$ cat src/rtl/cache_ctrl.sv
// Cache controller between the memory stage and a direct-mapped storage array.
// Write-back / write-allocate with word-serial memory refill.
module cache_ctrl #(
    parameter int ADDR_BITS  = 32,
    parameter int TAG_BITS   = 22,
    parameter int WORD_BITS  = 32,
    parameter int LINE_WORDS = 4
) (
    input  logic                 clk,
    input  logic                 rst,
    input  logic                 cpu_req,
    input  logic                 cpu_we,
    input  logic                 cpu_inv,
    input  logic [ADDR_BITS-1:0] cpu_addr,
    input  logic [WORD_BITS-1:0] cpu_din,
    output logic [WORD_BITS-1:0] cpu_dout,
    output logic                 cpu_stall,
    output logic [ADDR_BITS-1:0] cache_addr,
    output logic                 cache_load,
    output logic                 cache_edit,
    output logic                 cache_invalid,
    output logic [WORD_BITS-1:0] cache_din,
    input  logic                 cache_hit,
    input  logic                 cache_valid,
    input  logic                 cache_dirty,
    input  logic [TAG_BITS-1:0]  cache_tag,
    input  logic [WORD_BITS-1:0] cache_dout,
    output logic                 mem_cs,
    output logic                 mem_we,
    output logic [ADDR_BITS-1:0] mem_addr,
    output logic [WORD_BITS-1:0] mem_dout,
    input  logic [WORD_BITS-1:0] mem_din,
    input  logic                 mem_ack
);

    localparam int OFS_BITS = $clog2(LINE_WORDS);
    localparam int IDX_BITS = ADDR_BITS - TAG_BITS - OFS_BITS - 2;

    typedef enum logic [2:0] {IDLE, BACK, FILL, INV, WAIT} state_t;

    state_t                state, state_d;
    logic [OFS_BITS-1:0]   word_cnt, cnt_d;
    logic [ADDR_BITS-1:0]  lat_addr;
    logic                  op_inv;
    logic [TAG_BITS-1:0]   vic_tag;

    logic [TAG_BITS-1:0]   cpu_tag;
    logic [TAG_BITS-1:0]   lat_tag;
    logic [IDX_BITS-1:0]   lat_idx;
    logic                  inv_back;
    logic                  last_word;

    assign cpu_tag   = cpu_addr[ADDR_BITS-1 -: TAG_BITS];
    assign lat_tag   = lat_addr[ADDR_BITS-1 -: TAG_BITS];
    assign lat_idx   = lat_addr[ADDR_BITS-TAG_BITS-1 -: IDX_BITS];
    assign inv_back  = cache_valid && cache_dirty && (cache_tag == cpu_tag);
    assign last_word = (word_cnt == OFS_BITS'(LINE_WORDS - 1));

    // Victim tag is captured on the miss cycle; the line is untouched until refill.
    always_ff @(posedge clk or negedge rst) begin
        if (!rst) begin
            state    <= IDLE;
            word_cnt <= '0;
            lat_addr <= '0;
            op_inv   <= 1'b0;
            vic_tag  <= '0;
        end else begin
            state    <= state_d;
            word_cnt <= cnt_d;
            if (state == IDLE && state_d != IDLE) begin
                lat_addr <= cpu_addr;
                op_inv   <= cpu_inv;
                vic_tag  <= cache_tag;
            end
        end
    end

    always_comb begin
        state_d = state;
        cnt_d   = word_cnt;
        unique case (state)
            IDLE: begin
                if (cpu_inv) begin
                    if (inv_back) begin
                        state_d = BACK;
                        cnt_d   = '0;
                    end
                end else if (cpu_req && !cache_hit) begin
                    state_d = (cache_valid && cache_dirty) ? BACK : FILL;
                    cnt_d   = '0;
                end
            end
            BACK: begin
                if (mem_ack) begin
                    cnt_d = word_cnt + OFS_BITS'(1);
                    if (last_word) state_d = op_inv ? INV : FILL;
                end
            end
            FILL: begin
                if (mem_ack) begin
                    cnt_d = word_cnt + OFS_BITS'(1);
                    if (last_word) state_d = WAIT;
                end
            end
            INV:     state_d = IDLE;
            WAIT:    state_d = IDLE;
            default: state_d = IDLE;
        endcase
    end

    always_comb begin
        cpu_dout      = '0;
        cpu_stall     = 1'b0;
        cache_addr    = '0;
        cache_load    = 1'b0;
        cache_edit    = 1'b0;
        cache_invalid = 1'b0;
        cache_din     = '0;
        mem_cs        = 1'b0;
        mem_we        = 1'b0;
        mem_addr      = '0;
        mem_dout      = '0;
        unique case (state)
            IDLE: begin
                cache_addr = cpu_addr;
                if (cpu_inv) begin
                    if (inv_back) cpu_stall = 1'b1;
                    else cache_invalid = 1'b1;
                end else if (cpu_req) begin
                    if (!cache_hit) begin
                        cpu_stall = 1'b1;
                    end else if (cpu_we) begin
                        cache_edit = 1'b1;
                        cache_din  = cpu_din;
                    end else begin
                        cpu_dout = cache_dout;
                    end
                end
            end
            BACK: begin
                cpu_stall  = 1'b1;
                mem_cs     = 1'b1;
                mem_we     = 1'b1;
                mem_addr   = {vic_tag, lat_idx, word_cnt, 2'b00};
                cache_addr = {vic_tag, lat_idx, word_cnt, 2'b00};
                mem_dout   = cache_dout;
            end
            FILL: begin
                cpu_stall  = 1'b1;
                mem_cs     = 1'b1;
                mem_addr   = {lat_tag, lat_idx, word_cnt, 2'b00};
                cache_addr = {lat_tag, lat_idx, word_cnt, 2'b00};
                if (mem_ack) begin
                    cache_load = 1'b1;
                    cache_din  = mem_din;
                end
            end
            INV: begin
                cpu_stall     = 1'b1;
                cache_addr    = lat_addr;
                cache_invalid = 1'b1;
            end
            WAIT:    cpu_stall = 1'b1;
            default: ;
        endcase
    end

endmodule
$ cat config.mk
export PLATFORM = asap7
export DESIGN_NAME = cache_ctrl
export DESIGN_NICKNAME = d
export VERILOG_FILES = /design/src/rtl/cache_ctrl.sv
export SDC_FILE = /design/constraint.sdc
export NUM_CORES = 1
export LEC_CHECK = 0
export ABC_CLOCK_PERIOD_IN_PS = 210
export BUFFER_PORTS_ARGS = -buffer_cell BUFx2_ASAP7_75t_R
export CAP_MARGIN = 20
export CORE_AREA = 1 1 17.9 16.4
export CORNER = BC
export CTS_CLUSTER_SIZE = 25
export DETAILED_ROUTE_END_ITERATION = 16
export DIE_AREA = 0 0 18.9 17.4
export GPL_TIMING_DRIVEN = 1
export PLACE_DENSITY = 0.77
export RECOVER_POWER = 25
export REMOVE_ABC_BUFFERS = 1
export SETUP_SLACK_MARGIN = 40.0
export SYNTH_ARGS = -nofsm -noshare
export SYNTH_HDL_FRONTEND = slang
export SYNTH_SLANG_ARGS = --single-unit
$ cat constraint.sdc
# times in ps, capacitances in fF
create_clock -name clk -period 210 [get_ports clk]
set_input_delay 0 -clock clk [delete_from_list [all_inputs] [get_ports clk]]
set_output_delay 0 -clock clk [all_outputs]
set_load 5 [all_outputs]
==> results of run 1 <==
[cells in the final DEF, fill, tap and decap left out, types with 3 or more instances in the layout]
| cell type | n |
|---|---|
| OA222x2 | 3 |
| NOR2x1 | 35 |
| BUFx3 | 98 |
| BUFx4f | 8 |
| OR2x2 | 10 |
| INVx2 | 3 |
| AND5x1 | 47 |
| BUFx6f | 161 |
| AOI22x1 | 4 |
| BUFx4 | 9 |
| OAI22x1 | 22 |
| NOR2x2 | 10 |
| AO211x2 | 46 |
| NAND2x1 | 22 |
| AO21x1 | 8 |
| AND3x1 | 12 |
| NAND2x2 | 5 |
| OAI21x1 | 3 |
| XNOR2x2 | 14 |
| AND4x1 | 3 |
| BUFx12f | 18 |
| AND5x2 | 3 |
| AND2x4 | 65 |
| DFFASRHQNx1 | 60 |
| TIEHIx1 | 60 |
| AOI21x1 | 4 |
| BUFx2 | 284 |
| INVx1 | 61 |
| OA22x2 | 3 |
| AND2x2 | 76 |
| OA211x2 | 49 |
| AO32x1 | 42 |
[per-layer routing]
metal  share of wire  global-route usage  routed length [um]  vias up
M1                 -                   -                   -     3633
M2              0.33               0.287                1290     5452
M3              0.47               0.259                1830     1086
M4              0.14              0.0438                 535      218
M5             0.055              0.0453                 213        0
M6                 0                   0                   0        0
M7                 0                   0                   0        -
[cells in the mapped netlist (3+ instances only)]
cell type    instances
OA22x2               3
DFFASRHQNx1         60
AOI22x1              4
BUFx6f               3
AND2x2             141
NOR2x1              44
AO21x1               8
OAI21x1              3
BUFx2               71
XNOR2x2             14
INVx1               66
OA211x2             49
OR3x1                4
OA222x2              3
AO211x2             46
AND4x1               3
AO32x1              42
BUFx3                5
AOI21x1              4
AND3x1              14
OR2x2               12
OAI22x1             22
AND5x1              49
NAND2x1             27
[layout make-up]
class | instances | area, um^2 | area share
Multi-Input combinational cell | 503 | 64.4 | 0.412
Timing Repair Buffer | 568 | 58.5 | 0.374
Sequential cell | 60 | 22.7 | 0.145
Tap cell | 112 | 3.27 | 0.0209
Inverter | 66 | 3.02 | 0.0193
Tie cell | 62 | 2.71 | 0.0173
Clock buffer | 15 | 1.88 | 0.0120
[where the power goes]
group          internal [uW]  switching (uW)  leakage, uW  total [uW]
combinational           1910            1630        0.105        3540
clock                    220             162      0.00153         382
sequential               706             243      0.00681         948
[cells by family after synthesis]
family,count (synthesis),share of synthesized area
simple gates,298,0.309
compound gates,190,0.315
buf+inv,145,0.0989
flops,60,0.252
xor+xnor,14,0.0248
other cells,2,0.000968
[critical path, cell delays in order (launching register included)]
cell and delay [ps]:
DFFASRHQNx1 52, BUFx3 24, BUFx12f 16, NAND2x1 15, OA211x2 20, INVx1 5, OA211x2 27, BUFx6f 15
[through the flow]
| step | setup TNS [ps] | instance area, um^2 | hold slack, ps | cells |
|---|---|---|---|---|
| 5_1_grt | -4569 | 157 | 2.06 | 1386 |
| 6_report | -3255 | 157 | 4.15 | 1386 |
| 4_1_cts | -2199 | 146 | 0.259 | 1363 |
| 3_3_place_gp | -176 | 120 | 13.1 | 1177 |
| 3_5_place_dp | -242 | 120 | 13.7 | 1177 |
| 2_1_floorplan | -38304 | 87.0 | -16.9 | 690 |
[path summary, 6_finish.rpt]
check	end	slack (ps)	cells after the start
max	cache_addr[26]	-25	7
min	state[0]$_DFF_PN0_	4	5
max reg2reg	lat_addr[4]$_DFFE_PN0P_	-19	9
min reg2reg	op_inv$_DFFE_PN0P_	51	2
max in group asynchronous	word_cnt[1]$_DFFE_PN0P_	154	5
min in group asynchronous	lat_addr[27]$_DFFE_PN0P_	11	5
[registers in the layout (all words and copies together) (netlist names)]
register  flops
state         3
op_inv        1
word_cnt      2
lat_addr     32
vic_tag      22
[timing repair]
item,CTS,global route
cloned,32,5
setup endpoints to repair,223,224
hold buffers,117,0
setup buffers,22,18
endpoints found under the hold margin,77,0
pin swaps,52,54
gates resized for setup,363,245
==> results.sh, run 1 <==
export IMPL_status="finished with violations"
export IMPL_violations="setup timing"
export IMPL_crit_start="state[0]$_DFF_PN0_"
export IMPL_clk_latency_ps=46
export IMPL_power_per_cell_area_mw_per_mm2=31100
export IMPL_synthDistinctLibCells=32
export IMPL_netlist_instances=709
export IMPL_max_vdd_ir_drop_uv=9470
export IMPL_total_power_uw=4870
export IMPL_synth_area_leaders="DFFASRHQNx1, AND2x2, AO211x2, AND5x1, OA211x2"
export IMPL_ant_nets=0
export IMPL_hpwlAfterDp_um=2330
export IMPL_cts_root_buf="BUFx4"
export IMPL_fp_row_count=56
export IMPL_setup_slack_ps=-24.9
export IMPL_grt_use_total=0.130
export IMPL_leakagePower_uw=0.113
export IMPL_wl_per_cell_um=2.79
export IMPL_fin_crit_ps=235
export IMPL_die_x_um=18.9
export IMPL_drc_errors=0
export IMPL_fin_nets=1429
export IMPL_ys_ff_latch=60
export IMPL_dr_first_iter_drc_count=324
export IMPL_min_from="cpu_req"
export IMPL_htree_levels=3
export IMPL_postLayoutCoreUtil=0.614
export IMPL_diodes=0
export IMPL_fmax_ghz=4.26
export IMPL_max_cap_violations=0
export IMPL_slew_headroom=0.578
export IMPL_ys_flop_type="DFFASRHQNx1"
export IMPL_synth_area_leader_cell="DFFASRHQNx1"
export IMPL_cts_buffer_depth=2
export IMPL_viasPerCell=7.50
export IMPL_totalWireLength_um=3870
export IMPL_grt_pass1_vias=9616
export IMPL_drive_gt1_frac=0.692
export IMPL_rsz0062_at_grt="true"
export IMPL_reg2reg_from="state[1]$_DFF_PN0_"
export IMPL_place_ws_ps=-5.87
export IMPL_hp_class="input pin to register"
export IMPL_skew_ps=2.81
export IMPL_n_fill_cell=1149
export IMPL_path_clk_slew_ps=16
export IMPL_finalSetupViolCount=220
export IMPL_numCtsBuffers=9
export IMPL_yosys_warnings=1
export IMPL_fp_dieArea_um2=329
export IMPL_avgSynthCellArea_um2=0.127
export IMPL_report_final_slew_viol_count=0
export IMPL_worstSetupPathType="register to output port"
export IMPL_port_buffer_count=322
export IMPL_drtPass1Iterations=6
export IMPL_ios=325
export IMPL_initial_core_util=0.355
export IMPL_vias=10389
export IMPL_grt_pass1_wl_um=5390
export IMPL_endpoint_kind="output port"
export IMPL_grt_max_degree=45
export IMPL_startpoint_type="register"
export IMPL_fp_dieH_um=17.4
export IMPL_fin_crit_sh=1.12
export IMPL_gr_total_overflow=0
export IMPL_place_congestion=0.614
export IMPL_required_ps=210
export IMPL_cts_num_sinks=60
export IMPL_cts_tree="done"
export IMPL_tightestPinTransition_ps=135
export IMPL_cp_max_fo=24
export IMPL_synthArstFlopShare=1.00
export IMPL_area_growth_pct=73.1
export IMPL_core_area_um2=255
export IMPL_hold_violations=0
export IMPL_synth_area_um2=90.4
export IMPL_synth_seq_area_share=0.252
export IMPL_synth_top_cell_area_share=0.252
export IMPL_arrival_ps=235
Power figures use the tool's default switching activity.
==> inputs of run 2 (changes only) <==
Settings changed: ABC_CLOCK_PERIOD_IN_PS 210 to 190, CORE_AREA 1 1 17.9 16.4 to 1 1 16.1 14.8, DIE_AREA 0 0 18.9 17.4 to 0 0 17.1 15.8, PLACE_DENSITY 0.77 to 0.85.
Clock period 210 ps to 190 ps, I/O delays scaled along.
==> run 2 against run 1 <==
Net effect: the run still ends with setup timing unresolved; sequential power grew 16%; clock power grew 3%; clock-buffer cell count shrank 2; combinational power grew 8.2%; critical path type unchanged; worst setup slack lost 19 ps; utilization grew 16 points; first-iteration DRC count grew 3.4%; largest cell class unchanged; clock skew grew 0.20 ps; via count grew 3.7%; total power grew 9.3%.
==> results.sh, run 2 (synthesis gave the netlist of run 1 again) <==
export IMPL_status="finished with violations"
export IMPL_violations="setup timing"
export IMPL_totalWireLength_um=3980
export IMPL_cts_num_sinks=60
export IMPL_drive_gt1_frac=0.714
export IMPL_report_final_slew_viol_count=0
export IMPL_fp_dieH_um=15.8
export IMPL_hpwlAfterDp_um=2310
export IMPL_dr_first_iter_drc_count=335
export IMPL_clk_latency_ps=47
export IMPL_die_x_um=17.1
export IMPL_viasPerCell=7.86
export IMPL_fp_dieArea_um2=270
export IMPL_path_buf_inv=3
export IMPL_final_area_um2=157
export IMPL_fin_crit_sh=1.23
export IMPL_whs_ps=2.25
export IMPL_place_congestion=0.600
export IMPL_grt_max_degree=37
export IMPL_place_ws_ps=-25.3
export IMPL_fin_crit_ps=234
export IMPL_path_cells="BUFx3 -> AND3x4 -> AND5x2 -> BUFx6f -> AO32x1 -> BUFx3"
export IMPL_diodes=0
export IMPL_fin_nets=1427
export IMPL_worstSetupPathType="register to output port"
export IMPL_tightestPinTransition_ps=89.6
export IMPL_vias=10773
export IMPL_largest_register="lat_addr"
export IMPL_cts_buffer_depth=2
export IMPL_grt_use_total=0.154
export IMPL_power_per_cell_area_mw_per_mm2=33800
export IMPL_setup_slack_ps=-43.8
export IMPL_leakagePower_uw=0.115
export IMPL_fmax_ghz=4.28
export IMPL_numCtsBuffers=9
export IMPL_skew_ps=3.01
export IMPL_htree_levels=3
export IMPL_ios=325
export IMPL_startpoint_type="register"
export IMPL_cpPeakStageDelay_ps=47
export IMPL_path_clk_slew_ps=17
export IMPL_max_vdd_ir_drop_uv=12100
export IMPL_cp_top_family="simple AND/OR/NAND/NOR gates"
export IMPL_max_cap_violations=0
export IMPL_drc_errors=0
export IMPL_final_common_cell="BUFx2"
export IMPL_hp_class="input pin to register"
export IMPL_reg_largest_list="lat_addr x32, vic_tag x22, state x3"
export IMPL_gr_total_overflow=0
export IMPL_cts_root_buf="BUFx4"
export IMPL_slew_headroom=0.720
export IMPL_ant_nets=0
export IMPL_cts_tree="done"
export IMPL_area_growth_pct=74.1
export IMPL_cp_max_fo=8
export IMPL_place_area_um2=122
export IMPL_initial_core_util=0.444
export IMPL_final_cell_mix="BUFx2, BUFx6f, BUFx3"
export IMPL_drtPass1Iterations=4
export IMPL_fp_row_count=50
export IMPL_endpoint_kind="output port"
export IMPL_crit_top_cell="BUFx3"
export IMPL_rsz0062_at_grt="true"
export IMPL_grt_pass1_vias=9683
export IMPL_core_area_um2=203
export IMPL_required_ps=190
export IMPL_arrival_ps=234
export IMPL_largest_reg_flops=32
export IMPL_placed_cells=1196
export IMPL_fin_cells=1371
export IMPL_wl_per_cell_um=2.90
export IMPL_slowest_stage="DFFASRHQNx1"
export IMPL_grt_pass1_wl_um=5290
export IMPL_n_fill_cell=739
export IMPL_port_buffer_count=322
export IMPL_hold_violations=0
export IMPL_finalSetupViolCount=223
-- run 2: cell count changes in the layout (fill, tap and decap cells not counted), sizes merged --
cell,delta
INV,+1
NOR2,+1
BUF,-5
-- run 2: power by group --
group	switching, uW	leakage, uW	total, uW	internal [uW]
registers	321	0.00681	1100	779
logic	1780	0.107	3830	2040
clock network	188	0.00131	392	204
-- run 2: final timing paths --
path                               startpoint                 endpoint  slack (ps)  cells past startpoint
setup reg to reg           state[1]$_DFF_PN0_  vic_tag[21]$_DFFE_PN0P_         -38                      9
hold / removal                    cpu_addr[6]  lat_addr[6]$_DFFE_PN0P_           2                      5
max in group asynchronous                 rst  word_cnt[1]$_DFFE_PN0P_         134                      6
hold reg to reg            op_inv$_DFFE_PN0P_       op_inv$_DFFE_PN0P_          54                      2
min in group asynchronous                 rst  vic_tag[17]$_DFFE_PN0P_           7                      5
setup / recovery           state[1]$_DFF_PN0_             cache_din[9]         -44                      6
-- run 2: cell type report --
| class | instances | area, um^2 | area share |
|---|---|---|---|
| Multi-Input combinational cell | 504 | 66.9 | 0.425 |
| Timing Repair Buffer | 565 | 57.5 | 0.365 |
| Sequential cell | 60 | 22.7 | 0.144 |
| Inverter | 66 | 3.00 | 0.0191 |
| Tap cell | 100 | 2.92 | 0.0185 |
| Tie cell | 62 | 2.71 | 0.0172 |
| Clock buffer | 13 | 1.57 | 0.0100 |
| Clock inverter | 1 | 0.0729 | 0.000463 |
-- run 2: timing repair --
item	in CTS	in global routing
setup endpoints to repair	224	224
endpoints found under the hold margin	114	0
gates resized for setup	442	187
setup buffers	21	17
hold buffers	93	0
cloned	26	4
pin swaps	77	39
-- run 2: layer usage --
layer / track usage / wire [um]
M5: 0.0549 / 294
M3: 0.308 / 1930
M4: 0.0556 / 625
M7: 0 / 0
M6: 0 / 0
M2: 0.333 / 1130
-- run 2: stage by stage --
stage	power (uW)	utilization	TNS, ps
finish	5320	0.774	-7726
global route	5410	0.774	-8588
CTS	4790	0.723	-5378
detailed placement	3820	0.600	-1310
global placement	3790	0.600	-1210
floorplan	3030	-	-42784
-- run 2: worst reg2reg max path: stages (launching register included) --
cell and delay [ps]:
DFFASRHQNx1 47, BUFx3 21, AND3x4 23, BUFx6f 14
BUFx6f 12, AND2x4 15, NAND3x2 18, BUFx3 19
BUFx2 21, AO211x2 24
==> inputs of run 3 (changes only) <==
Settings changed: CORE_AREA 1 1 16.1 14.8 to 1 1 17 15.6, DIE_AREA 0 0 17.1 15.8 to 0 0 18 16.6, PLACE_DENSITY 0.85 to 0.78, SLEW_MARGIN set to 20, TNS_END_PERCENT set to 10.
==> run 3 against run 2 <==
Net effect: the flow still finishes with violations (setup timing); clock power increased by 7.9%; critical path depth is 1 higher; largest cell class unchanged; via count decreased by 7.6%; critical path type unchanged; total power down 11%; clock skew is 0.24 ps lower; critical endpoint is now mem_addr[10]; highest routed layer unchanged; clock-buffer cell count up 2.
==> results.sh, run 3 (synthesis gave the netlist of run 1 again) <==
export IMPL_drc_errors=0
export IMPL_finalSetupViolCount=220
export IMPL_cts_tree="done"
export IMPL_path_cells="BUFx3 -> BUFx6f -> BUFx6f -> OR3x2 -> BUFx10 -> OAI22x1 -> BUFx3"
export IMPL_power_per_cell_area_mw_per_mm2=33800
export IMPL_setup_slack_ps=-42.2
export IMPL_ios=325
export IMPL_fp_dieH_um=16.6
export IMPL_grt_max_degree=39
export IMPL_vias=9959
export IMPL_cpPeakStageDelay_ps=44
export IMPL_rsz0062_at_grt="true"
export IMPL_hp_class="input pin to register"
export IMPL_die_x_um=18
export IMPL_cts_num_sinks=60
export IMPL_place_congestion=0.610
export IMPL_numCtsBuffers=9
export IMPL_drtPass1Iterations=5
export IMPL_required_ps=190
export IMPL_min_path_cells=4
export IMPL_fp_dieArea_um2=299
export IMPL_leakagePower_uw=0.0898
export IMPL_fin_tns_setup_ps=-5938
export IMPL_slew_headroom=0.557
export IMPL_power_frac_comb=0.691
export IMPL_min_from="cpu_inv"
export IMPL_clk_latency_ps=46
export IMPL_reg2reg_to="lat_addr[0]$_DFFE_PN0P_"
export IMPL_whs_endpoint="word_cnt[0]$_DFFE_PN0P_"
export IMPL_p_sw_uw=2060
export IMPL_postLayoutCoreUtil=0.616
export IMPL_r2r_cells=8
export IMPL_area_growth_pct=55.4
export IMPL_arrival_ps=232
export IMPL_grt_use_total=0.133
export IMPL_r2r_slack_ps=-30
export IMPL_hold_violations=0
export IMPL_final_cell_mix="BUFx2, AND2x2, BUFx3"
export IMPL_fmax_ghz=4.31
export IMPL_initial_core_util=0.397
export IMPL_reg2reg_from="state[1]$_DFF_PN0_"
export IMPL_largest_register="lat_addr"
export IMPL_violations="setup timing"
export IMPL_startpoint_type="register"
export IMPL_cp_max_fo=12
export IMPL_grt_pass1_wl_um=5060
export IMPL_status="finished with violations"
export IMPL_port_buffer_count=322
export IMPL_endpoint_kind="output port"
export IMPL_dr_first_iter_drc_count=253
export IMPL_slowest_stage="DFFASRHQNx1"
export IMPL_fin_nets=1378
export IMPL_whs_ps=0.960
export IMPL_clkPwrFrac=0.089
export IMPL_fp_row_count=53
export IMPL_largest_reg_flops=32
export IMPL_fin_crit_ps=232
export IMPL_wl_per_cell_um=2.56
export IMPL_final_common_cell="BUFx2"
export IMPL_grt_pass1_vias=9212
export IMPL_reg_largest_list="lat_addr x32, vic_tag x22, state x3"
export IMPL_gr_total_overflow=0
export IMPL_cts_root_buf="BUFx4"
export IMPL_diodes=0
export IMPL_worstSetupPathType="register to output port"
export IMPL_power_frac_seq=0.220
export IMPL_totalWireLength_um=3400
export IMPL_htree_levels=3
export IMPL_report_final_slew_viol_count=0
export IMPL_ant_nets=0
export IMPL_fin_crit_sh=1.22
export IMPL_swShare=0.434
export IMPL_drive_gt1_frac=0.672
export IMPL_core_area_um2=228
export IMPL_viasPerCell=7.49
export IMPL_path_clk_slew_ps=15
export IMPL_max_cap_violations=0
export IMPL_max_vdd_ir_drop_uv=12900
export IMPL_cts_buffer_depth=2
export IMPL_power_internal_uw=2690
export IMPL_skew_ps=2.77
export IMPL_place_ws_ps=-24.1
export IMPL_hpwlAfterDp_um=2460
export IMPL_tightestPinTransition_ps=142
==> run 3: final cells by class <==
class                           count  area (um^2)
Fill cell                        1130         87.5
Sequential cell                    60         22.7
Clock buffer                       15         1.92
Tap cell                          106         3.09
Inverter                           66         2.95
Multi-Input combinational cell    502         60.2
Timing Repair Buffer              518         46.9
Tie cell                           62         2.71
==> run 3: how the worst max path moves through the flow <==
stage / slack (ps) / depth (start not counted) / from / to
final: -42 / 7 / state[1]$_DFF_PN0_ / mem_addr[10]
after floorplan: -305 / 4 / state[0]$_DFF_PN0_ / lat_addr[0]$_DFFE_PN0P_
after global routing: -47 / 6 / state[1]$_DFF_PN0_ / mem_addr[10]
after global placement: -21 / 8 / cache_tag[13] / lat_addr[16]$_DFFE_PN0P_
after CTS: -36 / 8 / state[1]$_DFF_PN0_ / mem_addr[6]
after detailed placement: -24 / 9 / cache_tag[5] / lat_addr[25]$_DFFE_PN0P_
==> run 3: power by group through the flow <==
| stage | Sequential (uW) | Combinational [uW] | Clock [uW] |
|---|---|---|---|
| floorplan | 1050 | 1980 | 0 |
| global placement | 1040 | 2770 | 0 |
| detailed placement | 1040 | 2790 | 0 |
| CTS | 1040 | 3200 | 423 |
| global route | 1060 | 3370 | 440 |
| finish | 1040 | 3280 | 423 |
==> run 3: layer usage <==
layer  vias to the layer above  wire length [um]  GRT usage
M3                        1003              1550      0.254
M1                        3532                 -          -
M4                         262               489     0.0497
M6                           0                 0          0
M2                        5162              1120      0.294
M7                           -                 0          0
M5                           0               241     0.0547
==> run 3: worst max-delay path, delay by kind of cell, from the launching register on <==
kind	cells	cell delay (ps)
AO/OA/AOI/OAI	1	16
flip-flops	1	44
AND/OR/NAND/NOR	1	28
buffers and inverters	5	88
==> run 3: stage by stage <==
| step | power [uW] | instance area, um^2 | std cells |
|---|---|---|---|
| CTS | 4660 | 139 | 1323 |
| floorplan | 3030 | 87.0 | 690 |
| detailed placement | 3830 | 122 | 1197 |
| global route | 4870 | 140 | 1329 |
| finish | 4740 | 140 | 1329 |
| global placement | 3810 | 122 | 1197 |
==> run 3: timing repair <==
action,in CTS,in global routing
cloned,8,2
endpoints found under the hold margin,82,2
hold buffers,96,1
pin swaps,25,54
endpoints found under the setup margin,224,224
setup buffers,7,3
gates resized for setup,247,32
